<file path="src/rtl/uart_pkg.sv">
// uart_pkg: shared UART transmitter state type, frame constants and baud divisor helper
package uart_pkg;
  typedef enum logic [2:0] {IDLE, START, DATA, PARITY, STOP} uart_tx_state_t;
  localparam int DATA_BITS = 8;
  localparam logic STOP_BIT = 1'b1;
  localparam logic START_BIT = 1'b0;
  function automatic int calc_div(input int clk_hz, input int baud);
    return (clk_hz + baud / 2) / baud;
  endfunction
endpackage

</file>
<file path="src/rtl/uart_baud_gen.sv">
// uart_baud_gen: bit-period counter, ticks on the last cycle of each DIV-cycle bit; cleared while disabled
module uart_baud_gen #(
  parameter int DIV = 10
) (
  input  logic clk,
  input  logic reset,
  input  logic enable,
  output logic tick
);
  localparam int W = $clog2(DIV);
  logic [W-1:0] cnt;
  assign tick = enable && cnt == W'(DIV - 1);
  always_ff @(posedge clk)
    if (!reset || !enable) cnt <= '0;
    else cnt <= tick ? '0 : cnt + 1'b1;
endmodule

</file>
<file path="src/rtl/uart_tx.sv">
// uart_tx: 8N1 UART transmitter with registered tx line; defining UART_TX_PARITY_EN adds an even-parity bit (8E1)
module uart_tx
  import uart_pkg::*;
#(
  parameter int CLK_FREQ_HZ = 125000000,
  parameter int BAUD_RATE = 115200
) (
  input  logic       clk,
  input  logic       reset,
  input  logic       uart_start_tx,
  input  logic [7:0] uart_tx_din,
  output logic       uart_tx_done,
  output logic       uart_tx_busy,
  output logic       tx
);
  localparam int DIV = calc_div(CLK_FREQ_HZ, BAUD_RATE);
  if (DIV < 2) begin : g_div_check
    $error("uart_tx: baud divisor must be at least 2");
  end
  uart_tx_state_t state, state_n;
  logic [2:0] idx, idx_n;
  logic [DATA_BITS-1:0] data, data_n;
  logic tx_n, done_n, tick;
  uart_baud_gen #(.DIV(DIV)) u_baud (
    .clk(clk),
    .reset(reset),
    .enable(state != IDLE),
    .tick(tick)
  );
  assign uart_tx_busy = state != IDLE;
  always_ff @(posedge clk)
    if (!reset) begin
      state <= IDLE;
      tx <= 1'b1;
      idx <= '0;
      data <= '0;
      uart_tx_done <= 1'b0;
    end else begin
      state <= state_n;
      tx <= tx_n;
      idx <= idx_n;
      data <= data_n;
      uart_tx_done <= done_n;
    end
  always_comb begin
    state_n = state;
    tx_n = tx;
    idx_n = idx;
    data_n = data;
    done_n = 1'b0;
    case (state)
      IDLE:
        if (uart_start_tx) begin
          state_n = START;
          tx_n = START_BIT;
          data_n = uart_tx_din;
          idx_n = '0;
        end
      START:
        if (tick) begin
          state_n = DATA;
          tx_n = data[0];
        end
      DATA:
        if (tick) begin
          if (idx == 3'(DATA_BITS - 1)) begin
`ifdef UART_TX_PARITY_EN
            state_n = PARITY;
            tx_n = ^data;
`else
            state_n = STOP;
            tx_n = STOP_BIT;
`endif
          end else begin
            idx_n = idx + 3'd1;
            tx_n = data[idx + 3'd1];
          end
        end
`ifdef UART_TX_PARITY_EN
      PARITY:
        if (tick) begin
          state_n = STOP;
          tx_n = STOP_BIT;
        end
`endif
      STOP:
        if (tick) begin
          state_n = IDLE;
          tx_n = STOP_BIT;
          done_n = 1'b1;
        end
      default: begin
        state_n = IDLE;
        tx_n = 1'b1;
      end
    endcase
  end
endmodule
</file>
<file path="config.mk">
export PLATFORM = ihp-sg13g2
export DESIGN_NAME = uart_tx
export DESIGN_NICKNAME = d
export VERILOG_FILES = /design/src/rtl/uart_pkg.sv /design/src/rtl/uart_baud_gen.sv /design/src/rtl/uart_tx.sv
export SDC_FILE = /design/constraint.sdc
export NUM_CORES = 1
export LEC_CHECK = 0
export BUFFER_PORTS_ARGS = -buffer_cell sg13g2_buf_4
export CAP_MARGIN = 25
export CORE_ASPECT_RATIO = 1.1
export CORE_UTILIZATION = 55
export DETAILED_ROUTE_END_ITERATION = 10
export PLACE_DENSITY = 0.75
export SLEW_MARGIN = 10
export SYNTH_ARGS = -nofsm -noshare
export SYNTH_HDL_FRONTEND = slang
export SYNTH_SLANG_ARGS = --single-unit
</file>
<file path="constraint.sdc">
create_clock -name clk -period 1.9 [get_ports clk]
set_input_delay 0.38 -clock clk [delete_from_list [all_inputs] [get_ports clk]]
set_output_delay 0.38 -clock clk [all_outputs]
set_load 0.05 [all_outputs]
</file>
Word-level counts from Yosys, hierarchy flattened
Index checks and enable logic that the tools add are counted.
{ "totals": {"reg_bits": 27, "wordCells": 52} }
{ "classes": {"n_addsub": 2, "n_lt_le_gt_ge": 1, "eq_ne": 11, "mux": 19, "n_reduce_logical": 13} }
{ "op_table": {"columns": ["operator", "n"], "rows": [
  ["$mux W3", 8],
  ["$pmux W3 S4", 1],
  ["$add A11 B1 Y11 const B", 1],
  ["$eq A11 B11 Y1 const B", 1],
  ["$reduce_and A4 Y1", 2],
  ["$mux W1", 7],
  ["$eq A3 B3 Y1 const B", 2],
  ["$ne A2 B1 Y1 const B", 3],
  ["$ne A2 B2 Y1 const B", 3],
  ["$pmux W3 S2", 1],
  ["$reduce_and A5 Y1", 1],
  ["$lt A3 B4 Y1 const B", 1],
  ["$pmux W1 S4", 1],
  ["$reduce_and A2 Y1", 2],
  ["$add A3 B1 Y3 const B", 1],
  ["$bmux W1 S3", 1],
  ["$eq A3 B1 Y1 const B", 1],
  ["$eq A3 B2 Y1 const B", 1],
  ["$logic_not A3 Y1", 1],
  ["$reduce_bool A3 Y1", 1],
  ["$logic_not A1 Y1", 2],
  ["$reduce_bool A2 Y1", 1],
  ["$reduce_or A2 Y1", 1],
  ["$logic_and A1 B1 Y1", 1],
  ["$logic_or A1 B1 Y1", 1]
]} }

Longest topological paths before layout
Gate-level depths: netlist of the first run.
{ "depth": {"depth_word": 6, "depth_mapped": 6, "mapped_depth_nobuf": 5} }

Hierarchy
A second synthesis of the first run with hierarchy kept.
{ "unflattened": {"hier_cells": 152, "area_unflattened_um2": 2657.9} }
{ "modules_own_cells": {"columns": ["mod", "instances", "cells_each", "area_each_um2"], "rows": [
  ["uart_tx", 1, 95, 1651.0],
  ["uart_baud_gen", 1, 57, 1007.0]
]} }

Worst setup path before layout of the first run
Ideal clock, no wire load.
{ "synth_path": {"kind": "flip-flop to flip-flop", "startpoint": "reg u_baud.cnt[3]", "endpoint": "reg tx", "t_arrival_ns": 0.980, "slack_ns": 0.797, "stages_incl_launch_ff": 6, "period_less_slack_ns": 1.103, "path_cell_list": "dfrbpq_1 > nand4_1 > nor4_2 > nor2_1 > nor2_1 > mux2_1"} }
{ "synth_between": {"elab_chain_len": 4, "word_cells_on_any_way": 6, "cone_classes": "eq/ne: 4; reduce/logical: 2"} }
{ "synth_rtl": {"columns": ["element", "line", "rtl"], "rows": [
  ["start, declared", "uart_baud_gen.sv:11", "logic [W-1:0] cnt;"],
  ["start signal, assigned", "uart_baud_gen.sv:15", "else cnt <= tick ? '0 : cnt + 1'b1;"],
  ["$eq A11 B11 Y1 *", "uart_baud_gen.sv:12", "assign tick = enable && cnt == W'(DIV - 1);"],
  ["$logic_and A1 B1 Y1 *", "uart_baud_gen.sv:12", null],
  ["$ne A2 B1 Y1 (no source line)", null, null],
  ["$reduce_and A4 Y1 (no source line) *", null, null],
  ["end signal, assigned", "uart_tx.sv:40", "tx <= tx_n;"],
  ["end, declared", "uart_tx.sv:14", "output logic tx"]
]} }
Mark *: on every way between the ends. The rest lies on a longest branch, timed or not.
A chain may end at the register's enable or synchronous reset.

Worst setup path in the final report of the first run
{ "layout_path": {"startpoint": "reg u_baud.cnt[2]", "endpoint": "reg idx[2]"} }
{ "layout_between": {"elab_chain_len": 4} }
{ "layout_rtl": {"columns": ["element", "line", "rtl"], "rows": [
  ["$eq A11 B11 Y1", "uart_baud_gen.sv:12", null],
  ["$logic_and A1 B1 Y1", "uart_baud_gen.sv:12", null],
  ["$ne A2 B1 Y1 (no source line)", null, null],
  ["$reduce_and A4 Y1 (no source line)", null, null],
  ["end signal, assigned", "uart_tx.sv:41", "idx <= idx_n;"],
  ["end, declared", "uart_tx.sv:21", "logic [2:0] idx, idx_n;"]
]} }
No other way between the ends.

==> metrics.log, run 1 <==
INFO  metric timing_max_transition_violations_final = 0
INFO  metric post_route_clock_period_utilization = about two thirds
INFO  metric power_report.internal_total = about 870 uW
INFO  metric timing.critical_path.arrival = approximately 1400 ps
INFO  metric ys_seq_area_share = around 54%
INFO  metric fin_hold_ws = approximately 340 ps
INFO  metric detailedRoute.firstIterationViolations = 63
INFO  metric postSynthRegisterBits = 27
INFO  metric post_cts_resize_count = 0
INFO  metric post-route-util = between 60% and 70%
INFO  metric post_synth_instance_area = approximately 0.0025 mm^2
INFO  metric swShare = between 10% and 20%
INFO  metric synth-warning-count = 1
INFO  metric taps = 0
INFO  metric cts_made_buffers = 5
INFO  metric tritoncts_clock_tree = done
INFO  metric holdBufCountCts = 0
INFO  metric rsz0062_at_grt = false
INFO  metric report.final.setup_viol = 0
INFO  metric totalWireLength = approximately 3.5 mm
INFO  metric finish.instance_area = ~0.0029 mm^2
INFO  metric placed_area = ~0.0028 mm^2
INFO  metric criticalPathCategory = register to register
INFO  metric antenna_nets_post_route = 0
INFO  metric final_layout_size_suffix_gt1_share = a little over a tenth
INFO  metric drv_fanout = 0
INFO  metric detail_route.first_pass.iterations = 5
INFO  metric max_cap_viol_count = 0
INFO  metric largest_net_degree_at_the_start_of_global_routing = 9
INFO  metric cts.htree.levels = 2
INFO  metric multi_input_comb_area = around 0.0011 mm^2
INFO  metric num_antenna_cells = 0
INFO  metric critical_path_peak_fanout = 6
INFO  metric net_count_final = just under 200
INFO  metric setup-tns-final = 0 ps
INFO  metric grt_antenna_before_repair = 0
INFO  metric seq_area = 0.001323 mm^2
INFO  metric cts_sinks = 27
INFO  metric routed_wire_length_per_instance = between 15 and 20 um
INFO  metric total_die_area = about 0.010 mm^2
INFO  metric timing.final.hold_violations = 0
INFO  metric netSwitchingPower = roughly 150 uW
INFO  metric global_route.usage.total = 5.283%
INFO  metric power.density_cell_area = between 300 and 400 mW/mm^2
INFO  metric clock_latency = between 200 and 250 ps
INFO  metric worst_slew_pin_slew = approximately 280 ps
INFO  metric maxSlewHeadroom = 89.00%
INFO  metric leakagePower = between 0.1 and 0.15 uW
INFO  metric synth_ff_type = sg13g2_dfrbpq_1
INFO  metric dr_total_vias = a little under 1,000
INFO  metric power_frac_comb = between 6 and 7%
INFO  metric crit_path_start_kind = register
INFO  metric buffers_on_ports = 13
INFO  metric placed_cells = ~180
INFO  metric required = about 2000 ps
INFO  metric netlist-cell-type-count = 24
INFO  metric postCtsSetupBuffers = 0
INFO  metric rows = 18
INFO  metric min_path_type = register to register
INFO  metric chipWidth = ~100 um
INFO  metric place_hpwl = about 2.7 mm
INFO  metric io_pins = 14
INFO  metric avgSynthCellArea = 17.89 um^2
INFO  metric clock_tree.buffer_depth = 2
INFO  metric nFillCells = around 210
INFO  metric achievable-frequency = between 700 and 800 MHz
INFO  metric grt_first_pass_wirelength = approximately 5.8 mm
INFO  metric area.growth.synth_to_final = 16.97%
INFO  metric globalplace.congestion = 0.4645
INFO  metric vdd_drop_max = a little under 2000 uV
INFO  metric layoutNonFillerInstCount = between 150 and 200
INFO  metric clock_tree.root_cell = sg13g2_buf_2
INFO  metric skew = just over 6 ps
INFO  metric period_needed = between 1000 and 1500 ps
INFO  metric run_status = complete, no violations
INFO  metric clkTransAtPathRegs = about 70 ps
INFO  metric grt_pass1_vias = 954
INFO  metric end_kind = register
INFO  metric syn_inst = between 100 and 150
INFO  metric remaining_drc_errors = 0
INFO  metric seqPwrFrac = 76.6%
INFO  metric die_y = roughly 110 um
INFO  metric clockPowerShare = ~17%
INFO  metric coreArea = approximately 0.0043 mm^2
INFO  metric route.detailed.vias_per_inst = roughly 5.3
INFO  metric global_route_overflow = 0
INFO  metric start_util = a little under three fifths
-- Yosys cell counts, types with 3 or more instances --
| library cell | number | share of area, % |
|---|---|---|
| sg13g2_a21oi_1 | 3 | 1.1 |
| sg13g2_and2_1 | 11 | 4.0 |
| sg13g2_buf_1 | 4 | 1.2 |
| sg13g2_dfrbpq_1 | 27 | 54 |
| sg13g2_inv_1 | 6 | 1.3 |
| sg13g2_mux2_1 | 10 | 7.3 |
| sg13g2_nand2_1 | 9 | 2.6 |
| sg13g2_nand2b_1 | 4 | 1.5 |
| sg13g2_nand3_1 | 8 | 2.9 |
| sg13g2_nand4_1 | 6 | 2.6 |
| sg13g2_nor2_1 | 18 | 5.3 |
| sg13g2_nor3_1 | 3 | 1.1 |
| sg13g2_o21ai_1 | 7 | 2.6 |
| sg13g2_or2_1 | 3 | 1.1 |
| sg13g2_xnor2_1 | 5 | 2.9 |
| sg13g2_xor2_1 | 6 | 3.5 |
-- worst max-delay path: stages, from the launching register on --
cell             delay (ps)
sg13g2_dfrbpq_1         240
sg13g2_nand4_1          210
sg13g2_nor4_2           290
sg13g2_nand3_1          210
sg13g2_o21ai_1          140
sg13g2_and2_1           100
-- sequential cells by signal, indices dropped and copies added (netlist names) --
name / flops
data: 8
idx: 3
state: 3
tx: 1
u_baud.cnt: 11
uart_tx_done: 1
-- logic make-up (layout without fill, tap and decap cells) --
logic type,Yosys count,in the layout,synth area share (%)
AO/OA/AOI/OAI,10,10,3.674
XOR/XNOR,11,11,6.466
buffers and inverters,11,29,2.866
flip-flops,27,27,53.56
multiplexers,11,11,8.891
other,1,27,0.2939
AND/OR/NAND/NOR,67,67,24.25
-- through the flow --
step / setup WS (ps) / total power [uW]
2_1_floorplan: 797.4 / 846.8
6_report: 604.2 / 1023
3_3_place_gp: 594.0 / 869.4
5_1_grt: 479.7 / 1057
3_5_place_dp: 583.5 / 871.0
4_1_cts: 598.4 / 1028
-- final timing paths --
| check | from | endpoint | slack, ps | depth (start not counted) |
|---|---|---|---|---|
| worst max-delay path | u_baud.cnt[2] | idx[2] | 600 | 5 |
| worst min-delay path | u_baud.cnt[5] | u_baud.cnt[5] | 340 | 2 |
| worst max register to register | u_baud.cnt[2] | idx[2] | 600 | 5 |
| worst min register to register | u_baud.cnt[5] | u_baud.cnt[5] | 340 | 2 |
-- cell type report --
type | instances | share of cell area [%]
sequential | 27 | 45.79
multi-input combinational | 99 | 37.00
timing repair buffer | 17 | 7.538
tie | 27 | 6.784
clock buffer | 5 | 1.570
inverter | 6 | 1.131
clock inverter | 1 | 0.1884
-- placed cells by master, fill, tap and decap left out, types with 3 or more instances in the layout --
cell	Yosys	final
sg13g2_a21oi_1	3	3
sg13g2_and2_1	11	11
sg13g2_buf_1	4	4
sg13g2_buf_2	1	5
sg13g2_buf_4	0	13
sg13g2_dfrbpq_1	27	27
sg13g2_inv_1	6	7
sg13g2_mux2_1	10	10
sg13g2_nand2_1	9	9
sg13g2_nand2b_1	4	4
sg13g2_nand3_1	8	8
sg13g2_nand4_1	6	6
sg13g2_nor2_1	18	18
sg13g2_nor3_1	3	3
sg13g2_o21ai_1	7	7
sg13g2_or2_1	3	3
sg13g2_tiehi	1	27
sg13g2_xnor2_1	5	5
sg13g2_xor2_1	6	6
-- power groups by stage --
stage	registers, uW	logic [uW]	clock network (uW)
floorplan	803	44.2	0
global route	783	77.1	197
finish	784	70.2	169
global placement	801	68.9	0
CTS	784	70.4	174
detailed placement	801	69.9	0
-- per-layer routing --
metal | wire [um] | up-vias | track usage [%]
Metal3 | 1273 | 15 | 7.468
Metal4 | 54 | 0 | 0
Metal2 | 2127 | 401 | 14.53
Metal1 | - | 547 | -
Metal5 | 0 | - | 0
No activity file was read; power rests on OpenSTA's default activity.
==> run 2: changes to the inputs <==
- ABC_AREA: default -> 1
- CORE_UTILIZATION: 55 -> 53
- clock period: 1.9 -> 1 ns (I/O delays scaled with it)
==> run 2 against run 1 <==
Against the previous run: the flow now finishes with violations (negative setup slack); sequential cell count did not move; final area up 23%; clock power rose by 140%; total power grew to 3.3 times the previous value; clock skew is essentially flat; fmax rose by 23%; register-to-register slack lost 650 ps; sequential power up 130%; highest routed layer is now Metal5; critical path type unchanged.
==> metrics.log, run 2 <==
INFO  metric run_status = finished with violations
INFO  metric violations_in_the_final_reports = negative setup slack
INFO  metric dr.max_layer_used = Metal5
INFO  metric hold_path_depth = 3
INFO  metric holdBufCountCts = 0
INFO  metric chipWidth = roughly 100 um
INFO  metric routed-wl-metal3 = about 1.6 mm
INFO  metric grt_antenna_before_repair = 0
INFO  metric end_kind = register
INFO  metric synth-warning-count = 1
INFO  metric buffers_on_ports = 13
INFO  metric rr_worst_depth = 10
INFO  metric dr_total_vias = roughly 1,400
INFO  metric cts.htree.levels = 2
INFO  metric layout_commonest_cell = sg13g2_buf_1
INFO  metric maxSlewHeadroom = 92.83%
INFO  metric leakagePower = ~0.094 uW
INFO  metric min-delay-start = reset
INFO  metric timing.critical_path.arrival = roughly 1100 ps
INFO  metric syn_inst = 187
INFO  metric crit-reg2reg-launch = u_baud.cnt[0]
INFO  metric crit_path_start_kind = register
INFO  metric clock_tree.root_cell = sg13g2_buf_4
INFO  metric wirelength_metal2 = 2.980 mm
INFO  metric detail_route.first_pass.iterations = 4
INFO  metric clock_latency = roughly 200 ps
INFO  metric rsz0062_at_grt = true
INFO  metric globalplace.congestion = approximately 0.45
INFO  metric cts_sinks = 27
INFO  metric reg2reg_setup_slack = -50 ps
INFO  metric postSynthRegisterBits = 27
INFO  metric post_route_clock_period_utilization = 105.0%
INFO  metric num_antenna_cells = 0
INFO  metric critical_path_peak_fanout = 4
INFO  metric synth_mux_area_share = 0%
INFO  metric synth.most_common_cell = sg13g2_nand2_1
INFO  metric synth_comb_area_leader = simple AND/OR/NAND/NOR gates
INFO  metric start_util = ~55%
INFO  metric final_layout_size_suffix_gt1_share = about 26%
INFO  metric synth.largest_area_cell = sg13g2_dfrbpq_1
INFO  metric timing.final.hold_violations = 0
INFO  metric netlist-cell-type-count = 25
INFO  metric min_path_type = input port to register
INFO  metric netlist.area_leader.share = 50.03%
INFO  metric whs_endpoint = data[7]
INFO  metric coreArea = between 0.004 and 0.005 mm^2
INFO  metric required = 1070 ps
INFO  metric antenna_nets_post_route = 0
INFO  metric setup_slack = -50.49 ps
INFO  metric final_cell_mix = 33 x sg13g2_buf_1, 27 x sg13g2_tiehi, 25 x sg13g2_nand2_1, 22 x sg13g2_inv_1
INFO  metric ys_seq_area_share = approximately 50%
INFO  metric share_of_the_synthesized_netlist_area_taken_by_xor_and_xnor_gates = less than 1%
INFO  metric criticalPathCategory = register to register
INFO  metric clkTransAtPathRegs = 50 ps
INFO  metric route.detailed.vias_per_inst = 5.107
INFO  metric global_route.usage.total = under 10%
INFO  metric layoutNonFillerInstCount = 270
INFO  metric achievable-frequency = between 900 and 1000 MHz
INFO  metric total_die_area = between 0.01 and 0.015 mm^2
INFO  metric taps = 0
INFO  metric detailedRoute.firstIterationViolations = 90
INFO  metric tritoncts_clock_tree = done
INFO  metric net_count_final = between 200 and 300
INFO  metric worst_slew_pin_slew = around 180 ps
INFO  metric largest_net_degree_at_the_start_of_global_routing = 9
INFO  metric drv_fanout = 0
INFO  metric max_cap_viol_count = 0
INFO  metric remaining_drc_errors = 0
INFO  metric grt_pass1_vias = about 1,300
INFO  metric die_y = ~110 um
INFO  metric report.final.setup_viol = 7
INFO  metric clock_tree.buffer_depth = 2
INFO  metric cts_made_buffers = 5
INFO  metric synth_ff_type = sg13g2_dfrbpq_1
INFO  metric rows = 19
INFO  metric simple_gate_portion_of_the_synthesized_area = between 30 and 40%
INFO  metric metal4RoutedLength = around 220 um
INFO  metric placed_cells = around 250
INFO  metric place_hpwl = 3.625 mm
INFO  metric reg_top3 = u_baud.cnt: 11 flops, data: 8 flops
INFO  metric netlist_top_cells_area = sg13g2_dfrbpq_1 50%, sg13g2_nand2_1 8.2%, sg13g2_nor2_1 6.9%, sg13g2_a21oi_1 5.8%, sg13g2_inv_1 5.4%
INFO  metric totalWireLength = approximately 4.8 mm
INFO  metric placed_area = approximately 0.0032 mm^2
INFO  metric synth-compound-area-share = 9.815%
INFO  metric routed_wire_length_per_instance = about 18 um
INFO  metric max_flop_register = u_baud.cnt
INFO  metric vdd_drop_max = ~8300 uV
INFO  metric post_synth_instance_area = around 0.0026 mm^2
INFO  metric timing_max_transition_violations_final = 0
INFO  metric area.growth.synth_to_final = 33.97%
INFO  metric end_of_the_worst_register_to_register_path = state[1]
INFO  metric period_needed = ~1100 ps
INFO  metric global_route_overflow = 0
INFO  metric max_reg_flops = 11
INFO  metric post-route-util = around three quarters
INFO  metric power.density_cell_area = ~950 mW/mm^2
INFO  metric synthTopCellsByCount = 30 x sg13g2_nand2_1, 27 x sg13g2_dfrbpq_1, 26 x sg13g2_inv_1
INFO  metric finish.instance_area = between 0.003 and 0.004 mm^2
INFO  metric grt_first_pass_wirelength = approximately 7.6 mm
INFO  metric preCtsSetupSlack = -85.52 ps
INFO  metric io_pins = 14
INFO  metric skew = 6.317 ps
INFO  metric avgSynthCellArea = 14.14 um^2
[run 2: cell types whose count changed in the layout (fill, tap and decap cells not counted), moves of 6 or more]
cell / before / now
sg13g2_buf_1: 4 / 33
sg13g2_nand2_1: 9 / 25
sg13g2_inv_1: 7 / 22
sg13g2_a21oi_1: 3 / 15
sg13g2_mux2_1: 10 / 0
sg13g2_nand2_2: 0 / 10
sg13g2_nor2_2: 0 / 10
sg13g2_and2_1: 11 / 2
sg13g2_dfrbpq_1: 27 / 18
sg13g2_dfrbpq_2: 0 / 9
sg13g2_nor3_1: 3 / 9
[run 2: critical path: stages, from the launching register on]
cell and delay, ps:
sg13g2_dfrbpq_2 210, sg13g2_nor2_2 80, sg13g2_nand2_2 60, sg13g2_nor2_2 90, sg13g2_buf_1 100, sg13g2_a21oi_2 80, sg13g2_inv_2 50, sg13g2_nand2_2 80
sg13g2_nand2_1 60, sg13g2_nand2_1 60, sg13g2_nor2_1 50
[run 2: report_power, final]
| group | internal [uW] | total (uW) | switching (uW) |
|---|---|---|---|
| combinational | 496 | 1130 | 637 |
| clock | 188 | 406 | 218 |
| sequential | 1750 | 1840 | 93.4 |
| total | 2430 | 3380 | 949 |
[run 2: timing repair]
action	in CTS	in global routing
gates resized for setup	14	20
endpoints found under the setup margin	10	21
setup buffers	7	11
hold endpoints to repair	0	0
pin swaps	8	15
[run 2: metrics by stage]
stage               setup TNS, ps  total power [uW]  hold WS [ps]
detailed placement         -440.6              2775         281.7
global placement           -31.18              2738         279.3
CTS                        -122.8              3240         194.1
floorplan                       0              2425         264.8
global route                -1401              3558         189.1
finish                     -117.7              3377         200.7
[run 2: cell families (layout without fill, tap and decap cells)]
group                  count (synthesis)  count (layout)
other                                  1              27
XOR/XNOR                               1               1
AO/OA/AOI/OAI                         28              28
AND/OR/NAND/NOR                      101             101
buffers and inverters                 29              86
flip-flops                            27              27
[run 2: worst max path at each step]
stage	depth (start not counted)	endpoint	slack [ps]	from
global route	11	state[1]	-120	u_baud.cnt[2]
CTS	7	u_baud.cnt[10]	-30	u_baud.cnt[2]
detailed placement	9	idx[0]	-90	u_baud.cnt[1]
global placement	9	idx[1]	-10	u_baud.cnt[1]
finish	10	state[1]	-50	u_baud.cnt[0]
floorplan	7	u_baud.cnt[10]	40	u_baud.cnt[0]
[run 2: area by class of cell]
cell class | count | area, um^2
Sequential cell | 27 | 1339
Fill cell | 244 | 1250
Multi-Input combinational cell | 130 | 1217
Timing Repair Buffer | 53 | 549.8
Tie cell | 27 | 196.0
Inverter | 27 | 161.5
Clock buffer | 5 | 72.58
Clock inverter | 1 | 5.443
[run 2: layer usage]
metal   vias to the layer above  track usage, %
Metal3                       37           8.264
Metal1                      764               -
Metal2                      575           17.33
Metal5                        -               0
Metal4                        3               0
